## src/rtl/pool_pkg.sv

```systemverilog
// Shared types and defaults for the 2x2 max-pool layer sequencer.
package pool_pkg;
  localparam int POOL_PARALLELISM_DEF = 8;
  localparam int ADDR_WIDTH_DEF       = 16;

  typedef enum logic [1:0] {
    IDLE  = 2'd0,
    ISSUE = 2'd1,
    DRAIN = 2'd2,
    DONE  = 2'd3
  } pool_state_e;
endpackage

```

## src/rtl/pool_sched_if.sv

```systemverilog
// Control, feature-memory read and pooled-write signals of the pool sequencer.
interface pool_sched_if import pool_pkg::*; #(
  parameter int ADDR_WIDTH = ADDR_WIDTH_DEF
) ();
  logic                  start;
  logic [7:0]            input_size;
  logic [7:0]            channel;
  logic [ADDR_WIDTH-1:0] in_base;
  logic [ADDR_WIDTH-1:0] out_base;
  logic                  hold;
  logic                  busy;
  logic                  done;
  logic                  rd_en;
  logic [ADDR_WIDTH-1:0] rd_addr_a;
  logic [ADDR_WIDTH-1:0] rd_addr_b;
  logic                  pool_en;
  logic                  row_odd;
  logic                  wr_en;
  logic [ADDR_WIDTH-1:0] wr_addr;

  modport master (
    output start, input_size, channel, in_base, out_base, hold,
    input  busy, done, rd_en, rd_addr_a, rd_addr_b, pool_en, row_odd, wr_en, wr_addr
  );

  modport slave (
    input  start, input_size, channel, in_base, out_base, hold,
    output busy, done, rd_en, rd_addr_a, rd_addr_b, pool_en, row_odd, wr_en, wr_addr
  );
endinterface

```

## src/rtl/pool_addr_gen.sv

```systemverilog
// h/wp/cg walk over the input map with registered read-pair and pooled-write addresses.
module pool_addr_gen import pool_pkg::*; #(
  parameter int POOL_PARALLELISM = POOL_PARALLELISM_DEF,
  parameter int ADDR_WIDTH       = ADDR_WIDTH_DEF
) (
  input  logic                  clk,
  input  logic                  rst,
  input  logic                  load,
  input  logic                  advance,
  input  logic [7:0]            input_size,
  input  logic [7:0]            channel,
  input  logic [ADDR_WIDTH-1:0] in_base,
  input  logic [ADDR_WIDTH-1:0] out_base,
  output logic                  last,
  output logic                  h_lsb,
  output logic [ADDR_WIDTH-1:0] rd_addr_a,
  output logic [ADDR_WIDTH-1:0] rd_addr_b,
  output logic [ADDR_WIDTH-1:0] wr_addr
);
  logic [7:0] size_q, ng_q, h_q, wp_q, cg_q;
  logic [7:0] ng_d, h_d, wp_d, cg_d, half;
  logic [ADDR_WIDTH-1:0] in_base_q, out_base_q, ng_w, rd_off, wr_off;

  assign ng_d = (channel / 8'(POOL_PARALLELISM)) +
                8'((channel % 8'(POOL_PARALLELISM)) != 8'd0);
  assign half  = size_q >> 1;
  assign last  = (h_q == size_q - 8'd1) && (wp_q == half - 8'd1) && (cg_q == ng_q - 8'd1);
  assign h_lsb = h_q[0];

  // cg is innermost, then wp, then h
  always_comb begin
    h_d  = h_q;
    wp_d = wp_q;
    cg_d = cg_q + 8'd1;
    if (cg_q == ng_q - 8'd1) begin
      cg_d = '0;
      wp_d = wp_q + 8'd1;
      if (wp_q == half - 8'd1) begin
        wp_d = '0;
        h_d  = h_q + 8'd1;
      end
    end
  end

  assign ng_w   = ADDR_WIDTH'(ng_q);
  assign rd_off = (ADDR_WIDTH'(h_d) * ADDR_WIDTH'(size_q) + ADDR_WIDTH'({wp_d, 1'b0})) * ng_w
                  + ADDR_WIDTH'(cg_d);
  assign wr_off = (ADDR_WIDTH'(h_d >> 1) * ADDR_WIDTH'(half) + ADDR_WIDTH'(wp_d)) * ng_w
                  + ADDR_WIDTH'(cg_d);

  always_ff @(posedge clk or posedge rst) begin
    if (rst) begin
      size_q     <= '0;
      ng_q       <= '0;
      in_base_q  <= '0;
      out_base_q <= '0;
      h_q        <= '0;
      wp_q       <= '0;
      cg_q       <= '0;
      rd_addr_a  <= '0;
      rd_addr_b  <= '0;
      wr_addr    <= '0;
    end else if (load) begin
      size_q     <= input_size;
      ng_q       <= ng_d;
      in_base_q  <= in_base;
      out_base_q <= out_base;
      h_q        <= '0;
      wp_q       <= '0;
      cg_q       <= '0;
      rd_addr_a  <= in_base;
      rd_addr_b  <= in_base + ADDR_WIDTH'(ng_d);
      wr_addr    <= out_base;
    end else if (advance) begin
      h_q        <= h_d;
      wp_q       <= wp_d;
      cg_q       <= cg_d;
      rd_addr_a  <= in_base_q + rd_off;
      rd_addr_b  <= in_base_q + rd_off + ng_w;
      wr_addr    <= out_base_q + wr_off;
    end
  end
endmodule

```

## src/rtl/pool_sched.sv

```systemverilog
// Layer sequencer for the 2x2 max-pool datapath: read issue, latency alignment, pooled writes.
// Optional: define POOL_SCHED_PERF_EN to add the perf_cycles busy-cycle counter output.
//
// state | meaning
// IDLE  | waiting for start, operands latched on accept
// ISSUE | one read pair per cycle unless hold
// DRAIN | waiting for in-flight reads to reach the write stage
// DONE  | one-cycle done pulse
module pool_sched import pool_pkg::*; #(
  parameter int POOL_PARALLELISM = POOL_PARALLELISM_DEF,
  parameter int ADDR_WIDTH       = ADDR_WIDTH_DEF,
  parameter int RD_LAT           = 1,
  parameter int POOL_LAT         = 2
) (
  input  logic        clk,
  input  logic        rst,
  pool_sched_if.slave bus
`ifdef POOL_SCHED_PERF_EN
  ,
  output logic [31:0] perf_cycles
`endif
);
  localparam int WR_LAT = RD_LAT + POOL_LAT;

  pool_state_e state_q, state_d;
  logic accept, empty_layer, issue, last, h_lsb, busy;
  logic [ADDR_WIDTH-1:0] wr_addr_cur;
  logic [WR_LAT:1] vld_q, odd_q;
  logic [ADDR_WIDTH-1:0] waddr_q [1:WR_LAT];

  assign accept      = (state_q == IDLE) && bus.start;
  assign empty_layer = (bus.channel == 8'd0) || (bus.input_size < 8'd2);

  pool_addr_gen #(
    .POOL_PARALLELISM (POOL_PARALLELISM),
    .ADDR_WIDTH       (ADDR_WIDTH)
  ) u_addr_gen (
    .clk        (clk),
    .rst        (rst),
    .load       (accept),
    .advance    (issue && !last),
    .input_size (bus.input_size),
    .channel    (bus.channel),
    .in_base    (bus.in_base),
    .out_base   (bus.out_base),
    .last       (last),
    .h_lsb      (h_lsb),
    .rd_addr_a  (bus.rd_addr_a),
    .rd_addr_b  (bus.rd_addr_b),
    .wr_addr    (wr_addr_cur)
  );

  always_ff @(posedge clk or posedge rst) begin
    if (rst) state_q <= IDLE;
    else     state_q <= state_d;
  end

  // An empty layer passes through DRAIN so done keeps the same start-to-done shape.
  always_comb begin
    state_d = state_q;
    issue   = 1'b0;
    busy    = 1'b1;
    case (state_q)
      IDLE: begin
        busy = 1'b0;
        if (bus.start) state_d = empty_layer ? DRAIN : ISSUE;
      end
      ISSUE: begin
        issue = !bus.hold;
        if (issue && last) state_d = DRAIN;
      end
      DRAIN:   if (vld_q[WR_LAT-1:1] == '0) state_d = DONE;
      DONE:    state_d = IDLE;
      default: state_d = IDLE;
    endcase
  end

  always_ff @(posedge clk or posedge rst) begin
    if (rst) begin
      vld_q <= '0;
      odd_q <= '0;
      for (int k = 1; k <= WR_LAT; k++) waddr_q[k] <= '0;
    end else begin
      vld_q      <= {vld_q[WR_LAT-1:1], issue};
      odd_q      <= {odd_q[WR_LAT-1:1], issue && h_lsb};
      waddr_q[1] <= issue ? wr_addr_cur : '0;
      for (int k = 2; k <= WR_LAT; k++) waddr_q[k] <= waddr_q[k-1];
    end
  end

  assign bus.rd_en   = issue;
  assign bus.busy    = busy;
  assign bus.done    = (state_q == DONE);
  assign bus.pool_en = vld_q[RD_LAT];
  assign bus.row_odd = odd_q[RD_LAT];
  // even-row pairs only fill the datapath row buffer
  assign bus.wr_en   = vld_q[WR_LAT] && odd_q[WR_LAT];
  assign bus.wr_addr = bus.wr_en ? waddr_q[WR_LAT] : '0;

`ifdef POOL_SCHED_PERF_EN
  always_ff @(posedge clk or posedge rst) begin
    if (rst)         perf_cycles <= '0;
    else if (accept) perf_cycles <= '0;
    else if (busy)   perf_cycles <= perf_cycles + 32'd1;
  end
`endif
endmodule

```

## src/flat_wrapper.sv

```systemverilog
// flat-port wrapper written by rule: the top's interface ports become plain ports
module pool_sched_flat import pool_pkg::*;
#(
  parameter int POOL_PARALLELISM = POOL_PARALLELISM_DEF,
  parameter int ADDR_WIDTH       = ADDR_WIDTH_DEF,
  parameter int RD_LAT           = 1,
  parameter int POOL_LAT         = 2
)
  (clk, rst, bus_start, bus_input_size, bus_channel, bus_in_base, bus_out_base, bus_hold, bus_busy, bus_done, bus_rd_en, bus_rd_addr_a, bus_rd_addr_b, bus_pool_en, bus_row_odd, bus_wr_en, bus_wr_addr);
  pool_sched_if #(.ADDR_WIDTH(ADDR_WIDTH)) bus_i ();
  input  logic clk;
  input  logic rst;
  input wire logic [$bits(bus_i.start)-1:0] bus_start;
  input wire logic [$bits(bus_i.input_size)-1:0] bus_input_size;
  input wire logic [$bits(bus_i.channel)-1:0] bus_channel;
  input wire logic [$bits(bus_i.in_base)-1:0] bus_in_base;
  input wire logic [$bits(bus_i.out_base)-1:0] bus_out_base;
  input wire logic [$bits(bus_i.hold)-1:0] bus_hold;
  output wire logic [$bits(bus_i.busy)-1:0] bus_busy;
  output wire logic [$bits(bus_i.done)-1:0] bus_done;
  output wire logic [$bits(bus_i.rd_en)-1:0] bus_rd_en;
  output wire logic [$bits(bus_i.rd_addr_a)-1:0] bus_rd_addr_a;
  output wire logic [$bits(bus_i.rd_addr_b)-1:0] bus_rd_addr_b;
  output wire logic [$bits(bus_i.pool_en)-1:0] bus_pool_en;
  output wire logic [$bits(bus_i.row_odd)-1:0] bus_row_odd;
  output wire logic [$bits(bus_i.wr_en)-1:0] bus_wr_en;
  output wire logic [$bits(bus_i.wr_addr)-1:0] bus_wr_addr;
  assign bus_i.start = bus_start;
  assign bus_i.input_size = bus_input_size;
  assign bus_i.channel = bus_channel;
  assign bus_i.in_base = bus_in_base;
  assign bus_i.out_base = bus_out_base;
  assign bus_i.hold = bus_hold;
  assign bus_busy = bus_i.busy;
  assign bus_done = bus_i.done;
  assign bus_rd_en = bus_i.rd_en;
  assign bus_rd_addr_a = bus_i.rd_addr_a;
  assign bus_rd_addr_b = bus_i.rd_addr_b;
  assign bus_pool_en = bus_i.pool_en;
  assign bus_row_odd = bus_i.row_odd;
  assign bus_wr_en = bus_i.wr_en;
  assign bus_wr_addr = bus_i.wr_addr;
  pool_sched #(.POOL_PARALLELISM(POOL_PARALLELISM), .ADDR_WIDTH(ADDR_WIDTH), .RD_LAT(RD_LAT), .POOL_LAT(POOL_LAT)) u_core (.clk(clk), .rst(rst), .bus(bus_i));
endmodule
```

## config.mk

```make
export PLATFORM = ihp-sg13g2
export DESIGN_NAME = pool_sched_flat
export DESIGN_NICKNAME = d
export VERILOG_FILES = /design/src/rtl/pool_pkg.sv /design/src/rtl/pool_sched_if.sv /design/src/rtl/pool_addr_gen.sv /design/src/rtl/pool_sched.sv /design/src/flat_wrapper.sv
export SDC_FILE = /design/constraint.sdc
export NUM_CORES = 1
export LEC_CHECK = 0
export BUFFER_PORTS_ARGS = -buffer_cell sg13g2_buf_1
export CAP_MARGIN = 0
export CORE_MARGIN = 24
export CORE_UTILIZATION = 40
export DETAILED_ROUTE_END_ITERATION = 6
export GPL_ROUTABILITY_DRIVEN = 0
export HOLD_SLACK_MARGIN = 0.02
export PLACE_DENSITY = 0.69
export SYNTH_ARGS = -nofsm -noshare
export SYNTH_HDL_FRONTEND = slang
export SYNTH_SLANG_ARGS = --single-unit
```

## constraint.sdc

```tcl
create_clock -name clk -period 5.6 [get_ports clk]
set_input_delay 0.56 -clock clk [delete_from_list [all_inputs] [get_ports clk]]
set_output_delay 0.56 -clock clk [all_outputs]
set_load 0.01 [all_outputs]
```

==> impl_metrics.toml, run 1 <==
[timing]
slew_headroom_pct = 64.4
finalCritPeriodShare_pct = 110
worstMarginPinSlew_ps = 893
setup_violations = 15
skew_ps = 14.9
hold_violations = 0
whs_ps = 187
rsz0062_at_grt = "yes"
post-route-worst-setup-slack_ps = -547
finalMaxSlewViolations = 0
fmax_mhz = 163
drv_fanout = 1
finalCriticalPeriod_ps = 6150

[run_status]
status = "finished, violations left"
violations = "max-fanout violations, negative setup slack"

[finish]
fin_nets = 5454
fin_area_sq_um = 59800
final_util_pct = 50.1
mostFrequentLayoutCells = "buf_1 (1540), nand2_1 (442), o21ai_1 (401)"
mostFrequentLayoutCell = "buf_1"
n_antenna_cell = 0
final_layout_size_suffix_gt1_share_pct = 8.18
syn_to_final_growth_pct = 24.4

[worst_setup_path]
cp_slowest_stage_delay_ps = 220
crit_arrival_ps = 6320
criticalPathCategory = "reg -> reg"
cp_slowest_cell = "o21ai_1"
crit_path_end_kind = "flop"
cp_max_fo = 6
required_ps = 5770
cp_top_family = "compound AO/OA/AOI/OAI gates"
startpoint_type = "flop"
crit_buf_inv = 16

[drt]
wirelength_um = 132000
ant_nets = 0
vias_per_cell = 6.09
drtIter0Drc = 2156
wl_per_cell_um = 24.3
dr.pass1.iters = 7
drcViolationCount = 0
vias = 32960

[power]
intPower_uw = 5220
netSwitchingPower_uw = 3150
power_frac_seq_pct = 29.5
switching_share_pct = 37.6
combPwrFrac_pct = 48.8
p_total_uw = 8380
pwr_density_cell_nw_per_um2 = 140
leakage_uw = 4.01
max-vdd-ir-drop_v = 0.00568
p_clk_share_pct = 21.7

[yosys]
syn-instance-count = 4119
ys_seq_area_share_pct = 17.7
synth_top_cell_area_share_pct = 17.7
avgSynthCellArea_sq_um = 11.7
ys_ff_latch = 174
synth_area_sq_um = 48000
ys.warnings.count = 1
synth_cell_types = 41
ys.flop_type = "dfrbpq_1"
synth_area_leaders = "dfrbpq_1 (18%), xnor2_1 (11%), o21ai_1 (7.6%), nand2_1 (6.8%), buf_1 (5.7%)"
synth.largest_area_cell = "dfrbpq_1"
synth_fp_nets = 4171

[global_route]
grt_usage_pct = 10.7
grt_remaining_overflow = 0
grt_first_pass_wirelength_um = 201000
grt_max_degree = 17
antenna_found_initial = 0
grt_pass1_vias = 30782

[clocking]
clk_path_buf_depth = 3
numCtsBuffers = 49
ctsHtreeMaxLevel = 5
cts_tree = "done"
cts_sinks = 174
hold_buffers = 0
clk_pin_slew_ps = 30
insertion_delay_ps = 310
root_buffer = "buf_16"

[floorplanning]
n_tap_cell = 0
die_width_um = 395
die_area_sq_um = 156000
io_pins = 106
core_sq_um = 119000
start_util_pct = 40.3
row_count = 91
die_h_um = 395

[place]
place_area_sq_um = 55500
io_buffers = 105
dp_hpwl_um = 108000

[run]
drv_cap = 0

[worst_hold_path]
hold_path_class = "reg -> reg"
-- worst reg2reg max path: cells and delay by family (launching register included) --
kind / cells / stage delay [ps]
buffers and inverters: 16 / 1740
AO/OA/AOI/OAI: 17 / 2350
AND/OR/NAND/NOR: 8 / 940
flip-flops: 1 / 180
XOR/XNOR: 6 / 790
-- final timing paths --
path / to / cells past startpoint / slack [ps] / startpoint
min: u_core.waddr_q[21] / 0 / 190 / u_core.waddr_q[37]
max reg2reg: u_core.u_addr_gen.rd_addr_b[15] / 47 / -550 / u_core.u_addr_gen.ng_q[3]
min reg2reg: u_core.waddr_q[21] / 0 / 190 / u_core.waddr_q[37]
min in group asynchronous: u_core.waddr_q[10] / 2 / 610 / rst
max: u_core.u_addr_gen.rd_addr_b[15] / 47 / -550 / u_core.u_addr_gen.ng_q[3]
max in group asynchronous: u_core.u_addr_gen.out_base_q[7] / 7 / 3730 / rst
-- state kept, by name, indices dropped and copies added (netlist names), 16 cells and up --
name / count
u_core.u_addr_gen.in_base_q: 16
u_core.u_addr_gen.wr_addr: 16
u_core.u_addr_gen.out_base_q: 16
u_core.waddr_q: 48
u_core.u_addr_gen.rd_addr_b: 16
u_core.u_addr_gen.rd_addr_a: 16
-- per-stage QoR --
stage               setup TNS (ps)  setup slack, ps  instances
floorplan                        0             4.58       4119
global placement             -1770             -315       5175
detailed placement           -3800             -512       5175
CTS                           -912             -170       5359
global route                -11620             -940       5414
finish                       -4530             -547       5414
-- cell type report --
type | count | area, sq um
repair buffers | 1809 | 14200
clock inverters | 14 | 76.2
flip-flops and latches | 174 | 8530
clock buffers | 49 | 2220
fillers | 7313 | 59400
multi-input cells | 3257 | 34100
inverters | 111 | 619
-- cells in the mapped netlist (7+ instances only) --
cell type    n
mux2_1      73
buf_2      138
or3_1       35
buf_1      375
nor3_1     134
dfrbpq_1   174
buf_4       43
a22oi_1    108
a21oi_1    239
nand3_1    171
a221oi_1   100
nand3b_1    27
a21o_1      80
or4_1       19
nand2_1    453
o21ai_1    401
nand2b_1    72
nor4_1      55
inv_1      109
and3_1      48
nor3_2       7
or2_1       59
and4_1      48
a21oi_2     10
buf_8       17
nor2_1     343
nor2b_1     41
nor4_2       9
nand4_1     75
xor2_1     126
xnor2_1    365
and2_1     144
-- power groups by stage --
| stage | clock (uW) | combinational (uW) | sequential (uW) |
|---|---|---|---|
| 6_report | 1820 | 4090 | 2470 |
| 5_1_grt | 1880 | 4470 | 2510 |
| 4_1_cts | 1820 | 3930 | 2470 |
| 3_5_place_dp | 0 | 3830 | 2470 |
| 3_3_place_gp | 0 | 3740 | 2470 |
| 2_1_floorplan | 0 | 2530 | 2400 |
-- repair_timing --
action | CTS | global route
setup buffers | 121 | 69
pin swaps | 114 | 128
setup endpoints to repair | 14 | 25
resized for setup | 63 | 96
-- kinds of logic (layout without fill, tap and decap cells) --
kind of cell | after synthesis | in the layout | share of synthesized area (%)
DFF | 174 | 174 | 17.7
buffers and inverters | 688 | 1983 | 12.1
xor gates and xnor gates | 491 | 491 | 14.8
and+or+nand+nor | 1753 | 1753 | 32.6
AOI/OAI and AO/OA | 939 | 939 | 20.0
muxes | 74 | 74 | 2.80
-- layer usage --
metal   wire length, um  GRT usage, %  vias to the layer above
Metal1                -             -                    16698
Metal4            11400         0.834                       34
Metal3            58700          17.4                     1516
Metal2            61300          25.3                    14712
Metal5              205             0                        -
Note: power is estimated with default switching activity, not from simulation.
==> inputs of run 2 (changes only) <==
--- a/config.mk
+++ b/config.mk
@@ -5,6 +5,7 @@
 export SDC_FILE = /design/constraint.sdc
 export NUM_CORES = 1
 export LEC_CHECK = 0
+export ABC_AREA = 1
 export BUFFER_PORTS_ARGS = -buffer_cell sg13g2_buf_1
 export CAP_MARGIN = 0
 export CORE_MARGIN = 24
@@ -12,7 +13,7 @@
 export DETAILED_ROUTE_END_ITERATION = 6
 export GPL_ROUTABILITY_DRIVEN = 0
 export HOLD_SLACK_MARGIN = 0.02
-export PLACE_DENSITY = 0.69
+export PLACE_DENSITY = 0.68
 export SYNTH_ARGS = -nofsm -noshare
 export SYNTH_HDL_FRONTEND = slang
 export SYNTH_SLANG_ARGS = --single-unit
==> constraint.sdc (replaced) <==
create_clock -name clk -period 6.2 [get_ports clk]
set_input_delay 0.62 -clock clk [delete_from_list [all_inputs] [get_ports clk]]
set_output_delay 0.62 -clock clk [all_outputs]
set_load 0.01 [all_outputs]
==> impl_metrics.toml, run 2 <==
[worst_setup_path]
r2r.worst_path.cells = 52
crit_arrival_ps = 5990
startpoint = "u_core.u_addr_gen.ng_q[0]"
required_ps = 6390
r2r_end = "u_core.u_addr_gen.rd_addr_b[15]"
criticalPathCategory = "reg -> reg"
cp_slowest_cell = "dfrbpq_1"
crit-reg2reg-launch = "u_core.u_addr_gen.ng_q[0]"
critPathCapture = "u_core.u_addr_gen.rd_addr_b[15]"
cp_slowest_stage_delay_ps = 200
r2r_setup_slack_ps = 400
crit_path_end_kind = "flop"
cp_max_fo = 5
startpoint_type = "flop"

[finish]
syn_to_final_growth_pct = 9.51
n_antenna_cell = 0
fin_area_sq_um = 39900
fin_nets = 3640
mostFrequentLayoutCell = "nand2_1"
largest_reg_flops = 48
top_register = "u_core.waddr_q"
final_layout_size_suffix_gt1_share_pct = 9.08
final_util_pct = 44.3
final_cells = 3600
mostFrequentLayoutCells = "nand2_1 (699), inv_1 (471), nor2_1 (349), nand3_1 (349), buf_1 (303)"

[floorplanning]
start_util_pct = 40.4
row_count = 79
core_sq_um = 90200
die_area_sq_um = 122000
io_pins = 106
die_width_um = 350
die_h_um = 350
n_tap_cell = 0

[global_route]
antenna_found_initial = 0
grt_pass1_vias = 19497
grt_remaining_overflow = 0
grt_usage_pct = 8.34
grt_first_pass_wirelength_um = 123000
grt_max_degree = 17

[power]
leakage_uw = 3.30
pwr_density_cell_nw_per_um2 = 178
max-vdd-ir-drop_v = 0.0186

[timing]
fmax_mhz = 172
finalMaxSlewViolations = 0
drv_fanout = 1
finalCriticalPeriod_ps = 5800
setup_violations = 0
slew_headroom_pct = 80.1
skew_ps = 26.2
worstMarginPinSlew_ps = 499
hold_violations = 0
finalCritPeriodShare_pct = 93.5
setup_tns_ps = 0

[yosys]
synth_area_sq_um = 36500
ys_ff_latch = 174
ys.warnings.count = 1
synth.largest_area_cell = "dfrbpq_1"
yosysMostFrequentCell = "nand2_1"
synth_top_cell_area_share_pct = 23.4
synth_commonest_cells = "nand2_1 (705), inv_1 (460), nor2_1 (357)"
synth_area_leaders = "dfrbpq_1 (23%), nand2_1 (14%), xnor2_1 (9.3%), nand3_1 (8.7%), nor2_1 (7.1%)"
ys_seq_area_share_pct = 23.4
ys.flop_type = "dfrbpq_1"
avgSynthCellArea_sq_um = 10.9
syn-instance-count = 3334
synth_fp_nets = 3386
synth_cell_types = 37

[clocking]
numCtsBuffers = 49
root_buffer = "buf_16"
cts_sinks = 174
cts_tree = "done"
clk_path_buf_depth = 3
hold_buffers = 0
insertion_delay_ps = 310
clk_pin_slew_ps = 20
ctsHtreeMaxLevel = 5

[run_status]
violations = "max-fanout violations"
status = "finished, violations left"

[drt]
vias = 20629
dr.pass1.iters = 7
wirelength_um = 80000
routed-wl-metal4_um = 3600
wl_metal3_um = 34800
drt-metal2-wl_um = 41500
drtIter0Drc = 1117
ant_nets = 0
wl_per_cell_um = 22.2
vias_per_cell = 5.73
drcViolationCount = 0

[place]
dp_hpwl_um = 66300
place_area_sq_um = 36700
io_buffers = 105
dp.cells = 3446

[run]
drv_cap = 0

[worst_hold_path]
hold_path_class = "reg -> reg"
[run 2: logic make-up after synthesis]
group                  after synthesis  share of synthesized area [%]
XOR/XNOR                           344                           13.7
AND/OR/NAND/NOR                   1834                           41.7
AO/OA/AOI/OAI                      360                           9.38
flip-flops                         174                           23.4
buffers and inverters              618                           11.7
multiplexers                         4                          0.199
[run 2: repair_timing]
item | 4_1_cts | 5_1_grt
endpoints found under the setup margin | 0 | 20
setup buffers | 0 | 91
resized for setup | 0 | 38
[run 2: worst max-delay path, delay by kind of cell (launching register included)]
family                 cells  cell delay (ps)
AND/OR/NAND/NOR           29             2560
XOR/XNOR                  12             1930
AO/OA/AOI/OAI              6              570
buffers and inverters      5              440
flip-flops                 1              200
[run 2: worst min-delay path by stage]
stage | from | to | slack [ps] | cells after the start
after CTS | u_core.waddr_q[39] | u_core.waddr_q[23] | 160 | 0
after global routing | u_core.waddr_q[39] | u_core.waddr_q[23] | 100 | 0
after floorplan | u_core.odd_q[2] | u_core.odd_q[3] | 180 | 0
after global placement | u_core.waddr_q[24] | u_core.waddr_q[8] | 180 | 0
final | u_core.waddr_q[39] | u_core.waddr_q[23] | 170 | 0
after detailed placement | u_core.waddr_q[32] | u_core.waddr_q[16] | 180 | 0
[run 2: layout make-up]
cell class	instances	area, sq um
clock buffer	49	2220
clock inverter	14	76.2
fill	5783	50200
inverter	491	2790
multi-input combinational	2542	23800
sequential	174	8530
timing repair buffer	330	2530
[run 2: routing by layer]
layer | part of all wire, % | global-route usage (%)
Metal5 | 0 | 0
Metal4 | 4.5 | 0.284
Metal3 | 44 | 13.6
Metal2 | 52 | 20.2
[run 2: per-stage QoR]
step	total power [uW]	hold slack, ps	worst slack, ps
2_1_floorplan	4680	184	1120
3_3_place_gp	5350	184	266
3_5_place_dp	5380	184	146
4_1_cts	7030	157	98.8
5_1_grt	7570	101	-54.6
6_report	7110	174	403
[run 2: power breakdown]
group          internal, uW  switching, uW
sequential             2090            178
clock                  1150            473
combinational          1190           2020
